## src/rtl/clk_div_ctrl_if.sv

```systemverilog
// Handshake and clock-output bundle between the configuration logic and clk_div_ctrl.
interface clk_div_ctrl_if #(
  parameter int unsigned DIV_W = 8
) ();
  logic             en;
  logic             div_req;
  logic [DIV_W-1:0] div_val;
  logic             div_ack;
  logic             bclk;
  logic             bclk_rise;
  logic             running;

  modport master (
    output en, div_req, div_val,
    input  div_ack, bclk, bclk_rise, running
  );

  modport slave (
    input  en, div_req, div_val,
    output div_ack, bclk, bclk_rise, running
  );
endinterface

```

## src/rtl/clk_div_ctrl.sv

```systemverilog
// Programmable bclk divider: glitch-free start/stop and divisor changes,
// all taking effect only on period boundaries.
module clk_div_ctrl #(
  parameter int unsigned DIV_W   = 8,
  parameter int unsigned DIV_RST = 2
) (
  input  logic           mclk,
  input  logic           rst_n,
  clk_div_ctrl_if.slave  bus
);

  localparam logic [1:0] ST_STOPPED  = 2'd0;
  localparam logic [1:0] ST_RUN      = 2'd1;
  localparam logic [1:0] ST_STOPPING = 2'd2;

  localparam logic [DIV_W-1:0] DIV_RST_V = DIV_W'(DIV_RST);
  localparam logic [DIV_W-1:0] ONE       = DIV_W'(1);
  localparam logic [DIV_W-1:0] TWO       = DIV_W'(2);

  logic [1:0]       state_q, state_d;
  logic [DIV_W-1:0] cnt_q, cnt_d;
  logic [DIV_W-1:0] div_q, div_d;
  logic [DIV_W-1:0] pend_div_q, pend_div_d;
  logic             pend_q, pend_d;
  logic             bclk_q, bclk_d;
  logic             rise_q, rise_d;
  logic             ack_q, ack_d;
  logic             running_q, running_d;

  logic             wrap;
  logic             latch;
  logic [DIV_W-1:0] req_div;

  // High phase is ceil(D/2) cycles.
  function automatic logic [DIV_W-1:0] high_len(input logic [DIV_W-1:0] d);
    return d - (d >> 1);
  endfunction

  assign wrap    = (cnt_q == (div_q - ONE));
  assign latch   = bus.div_req && !pend_q && !ack_q;
  assign req_div = (bus.div_val < TWO) ? TWO : bus.div_val;

  always_comb begin
    state_d    = state_q;
    cnt_d      = cnt_q;
    div_d      = div_q;
    pend_d     = pend_q;
    pend_div_d = pend_div_q;
    bclk_d     = 1'b0;
    rise_d     = 1'b0;
    ack_d      = 1'b0;
    running_d  = 1'b0;

    if (latch) begin
      pend_d     = 1'b1;
      pend_div_d = req_div;
    end

    case (state_q)
      ST_STOPPED: begin
        cnt_d = '0;
        if (pend_q) begin
          div_d  = pend_div_q;
          pend_d = 1'b0;
          ack_d  = 1'b1;
        end
        if (bus.en) begin
          state_d   = ST_RUN;
          bclk_d    = 1'b1;
          rise_d    = 1'b1;
          running_d = 1'b1;
        end
      end

      ST_RUN, ST_STOPPING: begin
        if (wrap) begin
          cnt_d = '0;
          if (pend_q) begin
            div_d  = pend_div_q;
            pend_d = 1'b0;
            ack_d  = 1'b1;
          end
        end else begin
          cnt_d = cnt_q + ONE;
        end

        // Stopping only terminates at the wrap, so the last period is never cut short.
        if (bus.en)
          state_d = ST_RUN;
        else if ((state_q == ST_STOPPING) && wrap)
          state_d = ST_STOPPED;
        else
          state_d = ST_STOPPING;

        if (state_d != ST_STOPPED) begin
          running_d = 1'b1;
          bclk_d    = (cnt_d < high_len(div_d));
          rise_d    = (cnt_d == '0);
        end else begin
          cnt_d = '0;
        end
      end

      default: begin
        state_d = ST_STOPPED;
        cnt_d   = '0;
      end
    endcase
  end

  always_ff @(posedge mclk or negedge rst_n) begin
    if (!rst_n) begin
      state_q    <= ST_STOPPED;
      cnt_q      <= '0;
      div_q      <= DIV_RST_V;
      pend_div_q <= DIV_RST_V;
      pend_q     <= 1'b0;
      bclk_q     <= 1'b0;
      rise_q     <= 1'b0;
      ack_q      <= 1'b0;
      running_q  <= 1'b0;
    end else begin
      state_q    <= state_d;
      cnt_q      <= cnt_d;
      div_q      <= div_d;
      pend_div_q <= pend_div_d;
      pend_q     <= pend_d;
      bclk_q     <= bclk_d;
      rise_q     <= rise_d;
      ack_q      <= ack_d;
      running_q  <= running_d;
    end
  end

  assign bus.bclk      = bclk_q;
  assign bus.bclk_rise = rise_q;
  assign bus.div_ack   = ack_q;
  assign bus.running   = running_q;

endmodule

```

## src/flat_wrapper.sv

```systemverilog
// flat-port wrapper written by rule: the top's interface ports become plain ports
module clk_div_ctrl_flat 
#(
  parameter int unsigned DIV_W   = 8,
  parameter int unsigned DIV_RST = 2
)
  (mclk, rst_n, bus_en, bus_div_req, bus_div_val, bus_div_ack, bus_bclk, bus_bclk_rise, bus_running);
  clk_div_ctrl_if #(.DIV_W(DIV_W)) bus_i ();
  input  logic mclk;
  input  logic rst_n;
  input wire logic [$bits(bus_i.en)-1:0] bus_en;
  input wire logic [$bits(bus_i.div_req)-1:0] bus_div_req;
  input wire logic [$bits(bus_i.div_val)-1:0] bus_div_val;
  output wire logic [$bits(bus_i.div_ack)-1:0] bus_div_ack;
  output wire logic [$bits(bus_i.bclk)-1:0] bus_bclk;
  output wire logic [$bits(bus_i.bclk_rise)-1:0] bus_bclk_rise;
  output wire logic [$bits(bus_i.running)-1:0] bus_running;
  assign bus_i.en = bus_en;
  assign bus_i.div_req = bus_div_req;
  assign bus_i.div_val = bus_div_val;
  assign bus_div_ack = bus_i.div_ack;
  assign bus_bclk = bus_i.bclk;
  assign bus_bclk_rise = bus_i.bclk_rise;
  assign bus_running = bus_i.running;
  clk_div_ctrl #(.DIV_W(DIV_W), .DIV_RST(DIV_RST)) u_core (.mclk(mclk), .rst_n(rst_n), .bus(bus_i));
endmodule
```

## config.mk

```make
export PLATFORM = ihp-sg13g2
export DESIGN_NAME = clk_div_ctrl_flat
export DESIGN_NICKNAME = d
export VERILOG_FILES = /design/src/rtl/clk_div_ctrl_if.sv /design/src/rtl/clk_div_ctrl.sv /design/src/flat_wrapper.sv
export SDC_FILE = /design/constraint.sdc
export NUM_CORES = 1
export LEC_CHECK = 0
export BUFFER_PORTS_ARGS = -buffer_cell sg13g2_buf_4
export CORE_MARGIN = 20
export CORE_UTILIZATION = 60
export CTS_CLUSTER_SIZE = 4
export DETAILED_ROUTE_END_ITERATION = 8
export HOLD_SLACK_MARGIN = 0.02
export PLACE_DENSITY = 0.93
export SYNTH_ARGS = -nofsm -noshare
export SYNTH_HDL_FRONTEND = slang
export SYNTH_SLANG_ARGS = --single-unit
```

## constraint.sdc

```tcl
create_clock -name mclk -period 2.6 [get_ports mclk]
set_clock_uncertainty 0.05 [all_clocks]
set_input_delay 0.65 -clock mclk [delete_from_list [all_inputs] [get_ports mclk]]
set_output_delay 0.65 -clock mclk [all_outputs]
set_load 0.01 [all_outputs]
```

==> summary.md, run 1 <==
| Metric | Value |
|---|---|
| Outcome | finished clean |
| IO buf count | 15 |
| WP data required | 2650 ps |
| DR iter-0 viols | 48 |
| CTS Sinks | 31 |
| Fmax achieved | 0.539 GHz |
| Max-slew violations | 0 |
| Hold slack final | 231 ps |
| Root buf cell | buf_4 |
| Maximum VDD drop | 3250 µV |
| DRT Pass-1 Iters | 4 |
| Longest Clk Path Bufs | 2 |
| Diodes inserted | 0 |
| Number of global-route vias before repair | 1651 |
| DP Wirelength | 4540 µm |
| Kind of critical path | flop to flop |
| Routed vias | 1656 |
| WL per Instance | 21.8 µm |
| CTS tree | done |
| RR Startpoint | u_core.div_q[1]$_DFFE_PN1P_ |
| Critical Path Start | u_core.div_q[1]$_DFFE_PN1P_ |
| Final setup TNS | 0 ps |
| Synth-to-layout area growth | 8.37% |
| Fillers | 298 |
| Post-route setup slack | 743 ps |
| RSZ-0062 raised after global routing | no |
| Pre-CTS setup slack | ~750 ps |
| Register area share after synthesis | 0.412 |
| Mean Syn Cell Area | 15.9 µm² |
| Design area | 3990 µm² |
| Min Tclk post-route | 1860 ps |
| Final Hold Viols | 0 |
| GP Congestion | 0.502 |
| Mapped Cells | 232 |
| Max-Cap Viols | 0 |
| Leading area contributor after synthesis | dfrbpq_1 |
| Core Area | 5880 µm² |
| Area share of the largest cell type after synthesis | 0.412 |
| Hold_buf cts | 0 |
| Share of cells above drive strength 1 | 0.119 |
| Clock transition at path regs | 40 ps |
| CTS-repair resized insts | 0 |
| Vias/cell | 6.34 |
| Initial Utilization | 0.627 |
| Slew @ Worst Pin | about 260 ps |
| Row count | 20 |
| Tap Cells | 0 |
| Final Setup Violations | 0 |
| CTS buffer count | 9 |
| Die Area | 14000 µm² |
| IO Pins | 16 |
| Vert. Die Dim | around 120 µm |
| Most common cell after layout, fill and taps aside | dfrbpq_1 |
| Initial antenna violation count | 0 |
| CP max FO | 8 |
| Power per cell area | about 440 nW/µm² |
| Synth cell types | 33 |
| Routed WL | 5690 µm |
| Nature of the critical path endpoint | flop |
| Top_reg_cell synth | dfrbpq_1 |
| Placed Area | between 3000 and 4000 µm² |
| Largest net degree at the start of global routing | 9 |
| Max-slew headroom | 0.897 |
| Warnings, synthesis | 1 |
| Nets | 274 |
| Syn Nets | 244 |
| Mapped Area | roughly 3700 µm² |
| GRT overflow | 0 |
| Static leakage | 138 nW |
| Post-CTS setup buffers | 0 |
| Synthesized flop and latch total | 31 |
| Clock latency on the worst-skew pair | 220 ps |
| Max-fanout violation count | 0 |
| Area contributors post-synth | dfrbpq_1, mux2_1, a21oi_1 |
| Hold_sp | u_core.cnt_q[0]$_DFF_PN0_ |
| Antenna viol nets, final | 0 |
| Total track usage | 0.0610 |
| Die X-Extent | between 100 and 150 µm |
| H-tree depth | 3 |
| Drt drc | 0 |
| Worst hold path type | flop to flop |
| Leading cell types in the layout, fill and taps excluded | dfrbpq_1, buf_4, a21oi_1 |
| Crit path DAT | 1910 ps |
| Tcrit/Tclk final | 0.714 |
| CP Launch Type | flop |
| First-pass GRT wire length | about 9700 µm |
==> cell type report <==
cell class | count | area [µm²] | area share
repair buffers | 31 | 334 | 0.0836
multi-input cells | 175 | 1930 | 0.483
clock buffers | 9 | 131 | 0.0327
inverters | 14 | 76.2 | 0.0191
flip-flops and latches | 31 | 1520 | 0.380
clock inverters | 1 | 5.44 | 0.00136
==> per-stage QoR <==
stage | total power [mW] | cells | util
final | 1.76 | 261 | 0.679
after floorplan | 1.42 | 232 | -
after detailed placement | 1.52 | 251 | 0.656
after global placement | 1.50 | 251 | 0.656
after CTS | 1.76 | 261 | 0.679
after global routing | 1.86 | 261 | 0.679
==> power breakdown <==
part | internal (mW) | total (mW) | switching, mW
Clock | 0.127 | 0.232 | 0.105
Sequential | 0.855 | 0.961 | 0.106
Combinational | 0.284 | 0.562 | 0.278
Total | 1.27 | 1.76 | 0.489
==> worst max-delay path, cell delays in order (launching register included) <==
cell	delay [ps]
dfrbpq_1	250
nand2b_2	130
nor4_1	230
a21o_1	170
nand2_2	110
nand2_2	90
a21oi_1	80
o21ai_1	180
buf_1	240
mux2_1	210
==> registers in the layout (all words and copies together), names as in the netlist <==
name                  cells
u_core.state_q            2
u_core.pend_q             1
u_core.bus.bclk_rise      1
u_core.div_q              8
u_core.bus.running        1
u_core.pend_div_q         8
u_core.cnt_q              8
u_core.bus.div_ack        1
u_core.bus.bclk           1
==> worst paths after layout <==
kind / end / slack (ps) / depth (start not counted)
setup / recovery: u_core.div_q[5]$_DFFE_PN0P_ / 740 / 9
hold / removal: u_core.cnt_q[0]$_DFF_PN0_ / 230 / 1
setup reg to reg: u_core.div_q[5]$_DFFE_PN0P_ / 740 / 9
hold reg to reg: u_core.cnt_q[0]$_DFF_PN0_ / 230 / 1
max in group asynchronous: u_core.div_q[1]$_DFFE_PN1P_ / 1430 / 3
min in group asynchronous: u_core.bus.bclk_rise$_DFF_PN0_ / 550 / 1
==> cells in the mapped netlist (5+ instances only) <==
cell	n
nor2b_1	7
nor2_1	13
a22oi_1	7
and2_1	6
o21ai_1	13
nand2b_1	6
nor4_1	5
nand3_1	8
dfrbpq_1	31
nor3_1	5
a21oi_1	22
xnor2_1	10
or2_1	7
and3_1	6
a21o_1	5
nand2_1	13
inv_1	14
a221oi_1	5
mux2_1	18
==> layer usage <==
metal   routed length [µm]  share of wire  vias up  global-route usage
Metal1                   -              -      900                   -
Metal4                 120          0.021        0                   0
Metal5                   0              0        -                   0
Metal3                2400           0.42       34              0.0934
Metal2                3170           0.56      722               0.159
==> cells by family (layout without fill, tap and decap cells) <==
group,count (synthesis),count (layout),share of synthesized area
XOR/XNOR,14,14,0.0551
buffers and inverters,26,55,0.0645
AO/OA/AOI/OAI,53,53,0.148
AND/OR/NAND/NOR,90,90,0.232
multiplexers,18,18,0.0886
flip-flops,31,31,0.412
(Power assumes the default switching activity.)
==> inputs of run 2 (changes only) <==
ABC_AREA = 1   (was default)
CORE_UTILIZATION = 55   (was 60)
PLACE_DENSITY = 0.9   (was 0.93)
clock period = 1.6 ns   (was 2.6 ns; I/O delays follow)
==> run 2 against run 1 <==
Compared with the run above:
- the flow now finishes with violations (negative setup slack)
- sequential cell count is the same
- sequential share of layout area shrank 9.6 points
- non-clock buffer count grew 95
- utilization grew 13 points
- critical path depth grew 14
- routed wire length grew 150%
- critical path type unchanged
- critical endpoint is now u_core.bus.bclk$_DFF_PN0_
- largest cell class unchanged
==> summary.md, run 2 <==
| Metric | Value |
|---|---|
| Outcome | finished, violations left |
| Failing checks | negative setup slack |
| Die Area | 15200 µm² |
| Simple-Gate Fraction of Synth Area | 0.395 |
| Leading cell types in the layout, fill and taps excluded | buf_1, nand2_1, inv_1 |
| Tap Cells | 0 |
| Crit path DAT | approximately 2500 ps |
| GP Congestion | 0.483 |
| Routed WL | 14000 µm |
| Max-slew headroom | 0.857 |
| Drt drc | 0 |
| Min Tclk post-route | 2470 ps |
| CTS Sinks | 31 |
| CP max FO | 6 |
| Worst path cell trace | inv_4, nor2_2, nand3_1, buf_2, nor2_2, nand2_2, nor2_2, nor2_2, nor2_2, nand2_2, buf_8, buf_2, buf_8, o21ai_1, nand4_1, buf_2, nand2_1, nand2_2, a21oi_1, nand2_2, nand2_2, nand2_2, nand2_2 |
| Slew @ Worst Pin | approximately 360 ps |
| Final Setup Violations | 21 |
| Compound-Gate Fraction of Synth Area | 0.0893 |
| Initial Utilization | 0.579 |
| Core Area | 6590 µm² |
| Most frequent cell after synthesis | nand2_1 |
| Clock latency on the worst-skew pair | 240 ps |
| Fin cells | 456 |
| Routed vias | 3180 |
| Tcrit/Tclk final | 1.55 |
| Synthesized flop and latch total | 31 |
| Mux share of post-synthesis cell area | 0.0190 |
| Pre-CTS setup slack | -535 ps |
| DR iter-0 viols | 363 |
| Vert. Die Dim | 123 µm |
| Static leakage | roughly 130 nW |
| Flip-flop and latch area | 1520 µm² |
| Placed Area | 4680 µm² |
| Leading area contributor after synthesis | dfrbpq_1 |
| Initial antenna violation count | 0 |
| Root buf cell | buf_4 |
| Hold_buf cts | 0 |
| Synth top cells by count | nand2_1, inv_1, nor2_1 |
| Buf+Inv Stages, Crit Path | 6 |
| Area share of the largest cell type after synthesis | 0.398 |
| Final Hold Viols | 0 |
| Most common cell after layout, fill and taps aside | buf_1 |
| Utilization after layout | 0.812 |
| Syn Nets | 331 |
| WL per Instance | 30.7 µm |
| Design area | roughly 5400 µm² |
| Reg2reg path depth | 23 |
| Max-slew violations | 0 |
| WL Metal3 | 4650 µm |
| Mapped Area | between 3000 and 4000 µm² |
| Max Used Layer | Metal5 |
| CP peak stage delay | around 220 ps |
| Worst path most repeated cell | nand2_2 |
| Diodes inserted | 0 |
| Number of global-route vias before repair | 2592 |
| Antenna viol nets, final | 0 |
| DP Wirelength | 6550 µm |
| Dpl cells | 420 |
| H-tree depth | 3 |
| Area contributors post-synth | dfrbpq_1, nand2_1, nor2_1 |
| IO Pins | 16 |
| WP data required | 1670 ps |
| Final setup TNS | -5460 ps |
| RR Startpoint | u_core.div_q[1]$_DFFE_PN1P_ |
| Die X-Extent | about 120 µm |
| Total power | 4.13 mW |
| Synth-to-layout area growth | 40.1% |
| Nets | 463 |
| Fmax achieved | a little over 0.4 GHz |
| Reg2reg end | u_core.bus.bclk$_DFF_PN0_ |
| Mapped Cells | 319 |
| CTS buffer count | 9 |
| Max-fanout violation count | 0 |
| Post-synthesis xor/xnor area fraction | 0.0152 |
| RSZ-0062 raised after global routing | yes |
| First-pass GRT wire length | between 15000 and 20000 µm |
| Top_reg_cell synth | dfrbpq_1 |
| Nature of the critical path endpoint | flop |
| Multi-input logic area | 2210 µm² |
| Metal2 wire length | between 5000 and 6000 µm |
| Critical Path Stages | 23 |
| Flop-to-flop setup slack | -870 ps |
| Biggest regs | u_core.cnt_q (8), u_core.div_q (8), u_core.pend_div_q (8) |
| CP max-delay cell | dfrbpq_2 |
| Power per cell area | 772 nW/µm² |
| Cell depth of the worst hold path | 2 |
| WHS Endpoint | u_core.pend_div_q[6]$_DFFE_PN0P_ |
| GRT overflow | 0 |
| Detail Route Metal4 WL | 3560 µm |
| Total track usage | 0.0965 |
| IO buf count | 15 |
| Synth cell types | 25 |
| Kind of critical path | flop to flop |
| Row count | 21 |
| Fillers | 199 |
| Max-Cap Viols | 0 |
| Warnings, synthesis | 1 |
| Register area share after synthesis | 0.398 |
| Mean Syn Cell Area | 12.0 µm² |
| CP Launch Type | flop |
| Clock transition at path regs | 40 ps |
| Maximum VDD drop | ~15000 µV |
| Worst path top cell family by delay | simple AND/OR/NAND/NOR gates |
| Post-route setup slack | -872 ps |
| Vias/cell | 6.97 |
| Hold_sp | u_core.pend_div_q[6]$_DFFE_PN0P_ |
| CTS tree | done |
| DRT Pass-1 Iters | 4 |
| Hold slack final | roughly 280 ps |
| Longest Clk Path Bufs | 2 |
| Share of cells above drive strength 1 | 0.261 |
| Combinational family with the most area after synthesis | simple AND/OR/NAND/NOR gates |
| Largest net degree at the start of global routing | 9 |
| Worst hold path type | flop to flop |
run 2: changes by cell type after synthesis, moves of 8 or more:
| cell | delta |
|---|---|
| nor2_1 | +30 |
| nand3_1 | +18 |
| inv_1 | +32 |
| nand2_1 | +77 |
| xnor2_1 | -8 |
| mux2_1 | -14 |
run 2: timing repair:
| action | 4_1_cts | 5_1_grt |
|---|---|---|
| pin swaps | 10 | 30 |
| setup buffers | 8 | 17 |
| endpoints found under the setup margin | 14 | 22 |
| endpoints found under the hold margin | 0 | 0 |
| gates resized for setup | 16 | 64 |
run 2: layout make-up:
class                           count  share of cell area
Multi-Input combinational cell    234               0.412
Sequential cell                    31               0.285
Timing Repair Buffer              126               0.216
Inverter                           49              0.0536
Clock buffer                       15              0.0325
Clock inverter                      1             0.00102
run 2: kinds of logic after synthesis:
| group | count (synthesis) |
|---|---|
| buf+inv | 54 |
| mux | 4 |
| compound gates | 36 |
| simple gates | 190 |
| xor+xnor | 4 |
| flops | 31 |
run 2: where the power goes:
| part | internal (mW) | switching, mW |
|---|---|---|
| clock network | 0.250 | 0.238 |
| logic | 0.816 | 1.29 |
| registers | 1.39 | 0.144 |
| total | 2.46 | 1.67 |
run 2: per-layer routing:
metal	track usage	vias to the layer above
Metal5	0	-
Metal4	0.0261	32
Metal3	0.114	432
Metal2	0.271	1411
Metal1	-	1305
run 2: worst max-delay path by stage:
| stage | to | from | slack [ps] |
|---|---|---|---|
| after CTS | u_core.bus.bclk$_DFF_PN0_ | u_core.div_q[1]$_DFFE_PN1P_ | -520 |
| after detailed placement | u_core.bus.bclk$_DFF_PN0_ | u_core.div_q[0]$_DFFE_PN0P_ | -540 |
| after floorplan | u_core.bus.bclk$_DFF_PN0_ | u_core.div_q[1]$_DFFE_PN1P_ | -390 |
| final | u_core.bus.bclk$_DFF_PN0_ | u_core.div_q[1]$_DFFE_PN1P_ | -870 |
| after global placement | u_core.bus.bclk$_DFF_PN0_ | u_core.div_q[1]$_DFFE_PN1P_ | -470 |
| after global routing | u_core.bus.bclk$_DFF_PN0_ | u_core.div_q[1]$_DFFE_PN1P_ | -970 |
run 2: worst register-to-register path, delay by kind of cell (launching register included):
family,cells,stage delay (ps)
and+or+nand+nor,15,1250
buffers and inverters,6,550
AOI/OAI and AO/OA,2,280
DFF,1,220
==> inputs of run 3 (changes only) <==
BUFFER_PORTS_ARGS = default   (was -buffer_cell sg13g2_buf_4)
CORE_UTILIZATION = 57   (was 55)
DONT_BUFFER_PORTS = 1   (was default)
==> run 3 against run 2 <==
Compared with the run above:
- the run still ends with negative setup slack unresolved
- combinational power down 5%
- global-route usage about the same
- sequential power about the same
- critical endpoint unchanged
- largest cell class unchanged
==> summary.md, run 3 (synthesized netlist as in run 2, its figures left out) <==
| Metric | Value |
|---|---|
| Die X-Extent | 122 µm |
| RSZ-0062 raised after global routing | yes |
| Kind of critical path | flop to flop |
| Nets | roughly 440 |
| Biggest regs | u_core.cnt_q (8), u_core.div_q (8), u_core.pend_div_q (8) |
| Min Tclk post-route | 2470 ps |
| Clock latency on the worst-skew pair | ~230 ps |
| CP max FO | 4 |
| Max-slew headroom | 0.849 |
| Crit path DAT | 2530 ps |
| Tcrit/Tclk final | 1.54 |
| RR Startpoint | u_core.div_q[1]$_DFFE_PN1P_ |
| Nature of the critical path endpoint | flop |
| Static leakage | 118 nW |
| Cell depth of the worst hold path | 1 |
| Die Area | 14800 µm² |
| Flop-to-flop setup slack | -870 ps |
| CP Launch Type | flop |
| Core Area | 6170 µm² |
| Leading cell types in the layout, fill and taps excluded | buf_1, nand2_1, inv_1 |
| Most common cell after layout, fill and taps aside | buf_1 |
| Routed WL | 12700 µm |
| Worst hold path type | primary input to flop |
| Clock transition at path regs | about 50 ps |
| First-pass GRT wire length | 15600 µm |
| Power per cell area | 781 nW/µm² |
| Number of global-route vias before repair | around 2500 |
| Diodes inserted | 0 |
| Routed vias | 3064 |
| CP peak stage delay | roughly 230 ps |
| Metal3 usage | 0.127 |
| GRT busiest layer | Metal2 |
| Worst path most repeated cell | nand2_1 |
| Reg2reg path depth | 26 |
| Reg2reg end | u_core.bus.bclk$_DFF_PN0_ |
| Fmax achieved | 0.405 GHz |
| Final Setup Violations | 22 |
| GRT overflow | 0 |
| Drt drc | 0 |
| Max-fanout violation count | 0 |
| CTS buffer count | 9 |
| CP max-delay cell | dfrbpq_2 |
| Total track usage | 0.0963 |
| Vias/cell | between 7 and 8 |
| Post-route setup slack | -871 ps |
| Largest net degree at the start of global routing | 32 |
| Hold_buf cts | 0 |
| Hold slack final | around 180 ps |
| Hold_sp | bus_en |
| Vert. Die Dim | 122 µm |
| Failing checks | negative setup slack |
| Pre-CTS setup slack | -538 ps |
| CTS Sinks | 31 |
| Dpl cells | ~400 |
| Initial antenna violation count | 0 |
| Synth-to-layout area growth | 34.5% |
| Max-Cap Viols | 0 |
| Root buf cell | buf_4 |
| DP Wirelength | 6100 µm |
| Slew @ Worst Pin | between 300 and 400 ps |
| GP Congestion | 0.490 |
| Share of cells above drive strength 1 | 0.203 |
| Fin cells | 434 |
| CTS tree | done |
| Max-slew violations | 0 |
| Row count | 20 |
| IO buf count | 0 |
| WP data required | 1660 ps |
| Antenna viol nets, final | 0 |
| Outcome | finished, violations left |
| DRT Pass-1 Iters | 5 |
| WHS Endpoint | u_core.state_q[1]$_DFFE_PN0P_ |
| WL per Instance | 29.3 µm |
| Metal2 Usage GRT | 0.267 |
| Final Hold Viols | 0 |
| Initial Utilization | 0.619 |
| DR iter-0 viols | 458 |
| Tap Cells | 0 |
| Maximum VDD drop | 11600 µV |
| GR Metal4 Demand/Resource | 0.0107 |
| IO Pins | 16 |
| Longest Clk Path Bufs | 2 |
| H-tree depth | 3 |
[run 3: per-stage QoR]
stage	cell area [µm²]	total power, mW	util	TNS (ps)
4_1_cts	4790	3.48	0.776	-1010
3_5_place_dp	4400	2.87	0.714	-1170
2_1_floorplan	3820	2.38	-	-523
6_report	5140	4.01	0.833	-4050
3_3_place_gp	4400	2.81	0.714	-805
5_1_grt	5140	4.17	0.833	-6270
[run 3: area by class of cell]
class,instances,area [µm²]
Multi-Input combinational cell,234,2180
Clock buffer,15,174
Fill cell,166,1030
Clock inverter,1,5.44
Inverter,49,290
Timing Repair Buffer,104,962
Sequential cell,31,1520
[run 3: timing repair]
item,4_1_cts,5_1_grt
pin swaps,19,21
setup endpoints to repair,10,21
gates resized for setup,22,51
setup buffers,13,10
cloned,0,0
[run 3: worst max-delay path, delay by kind of cell, from the launching register on]
family        cells  cell delay, ps
flops             1             230
buf+inv           4             400
simple gates     22            1660
[run 3: how the worst max path moves through the flow]
stage	depth (start not counted)	slack, ps	startpoint	endpoint
floorplan	20	-390	u_core.div_q[1]$_DFFE_PN1P_	u_core.bus.bclk$_DFF_PN0_
global placement	21	-480	u_core.div_q[1]$_DFFE_PN1P_	u_core.bus.bclk$_DFF_PN0_
detailed placement	21	-540	u_core.div_q[1]$_DFFE_PN1P_	u_core.bus.bclk$_DFF_PN0_
CTS	22	-490	u_core.div_q[1]$_DFFE_PN1P_	u_core.bus.bclk$_DFF_PN0_
global route	26	-1050	u_core.div_q[1]$_DFFE_PN1P_	u_core.bus.bclk$_DFF_PN0_
finish	26	-870	u_core.div_q[1]$_DFFE_PN1P_	u_core.bus.bclk$_DFF_PN0_
[run 3: where the power goes]
part	total (mW)	switching (mW)	internal (mW)
registers	1.54	0.149	1.39
logic	2.00	1.20	0.803
clock network	0.468	0.218	0.250
[run 3: per-layer routing]
layer	vias up	wire, µm
Metal1	1261	-
Metal2	1347	5100
Metal3	434	4570
Metal4	22	2960
Metal5	-	73
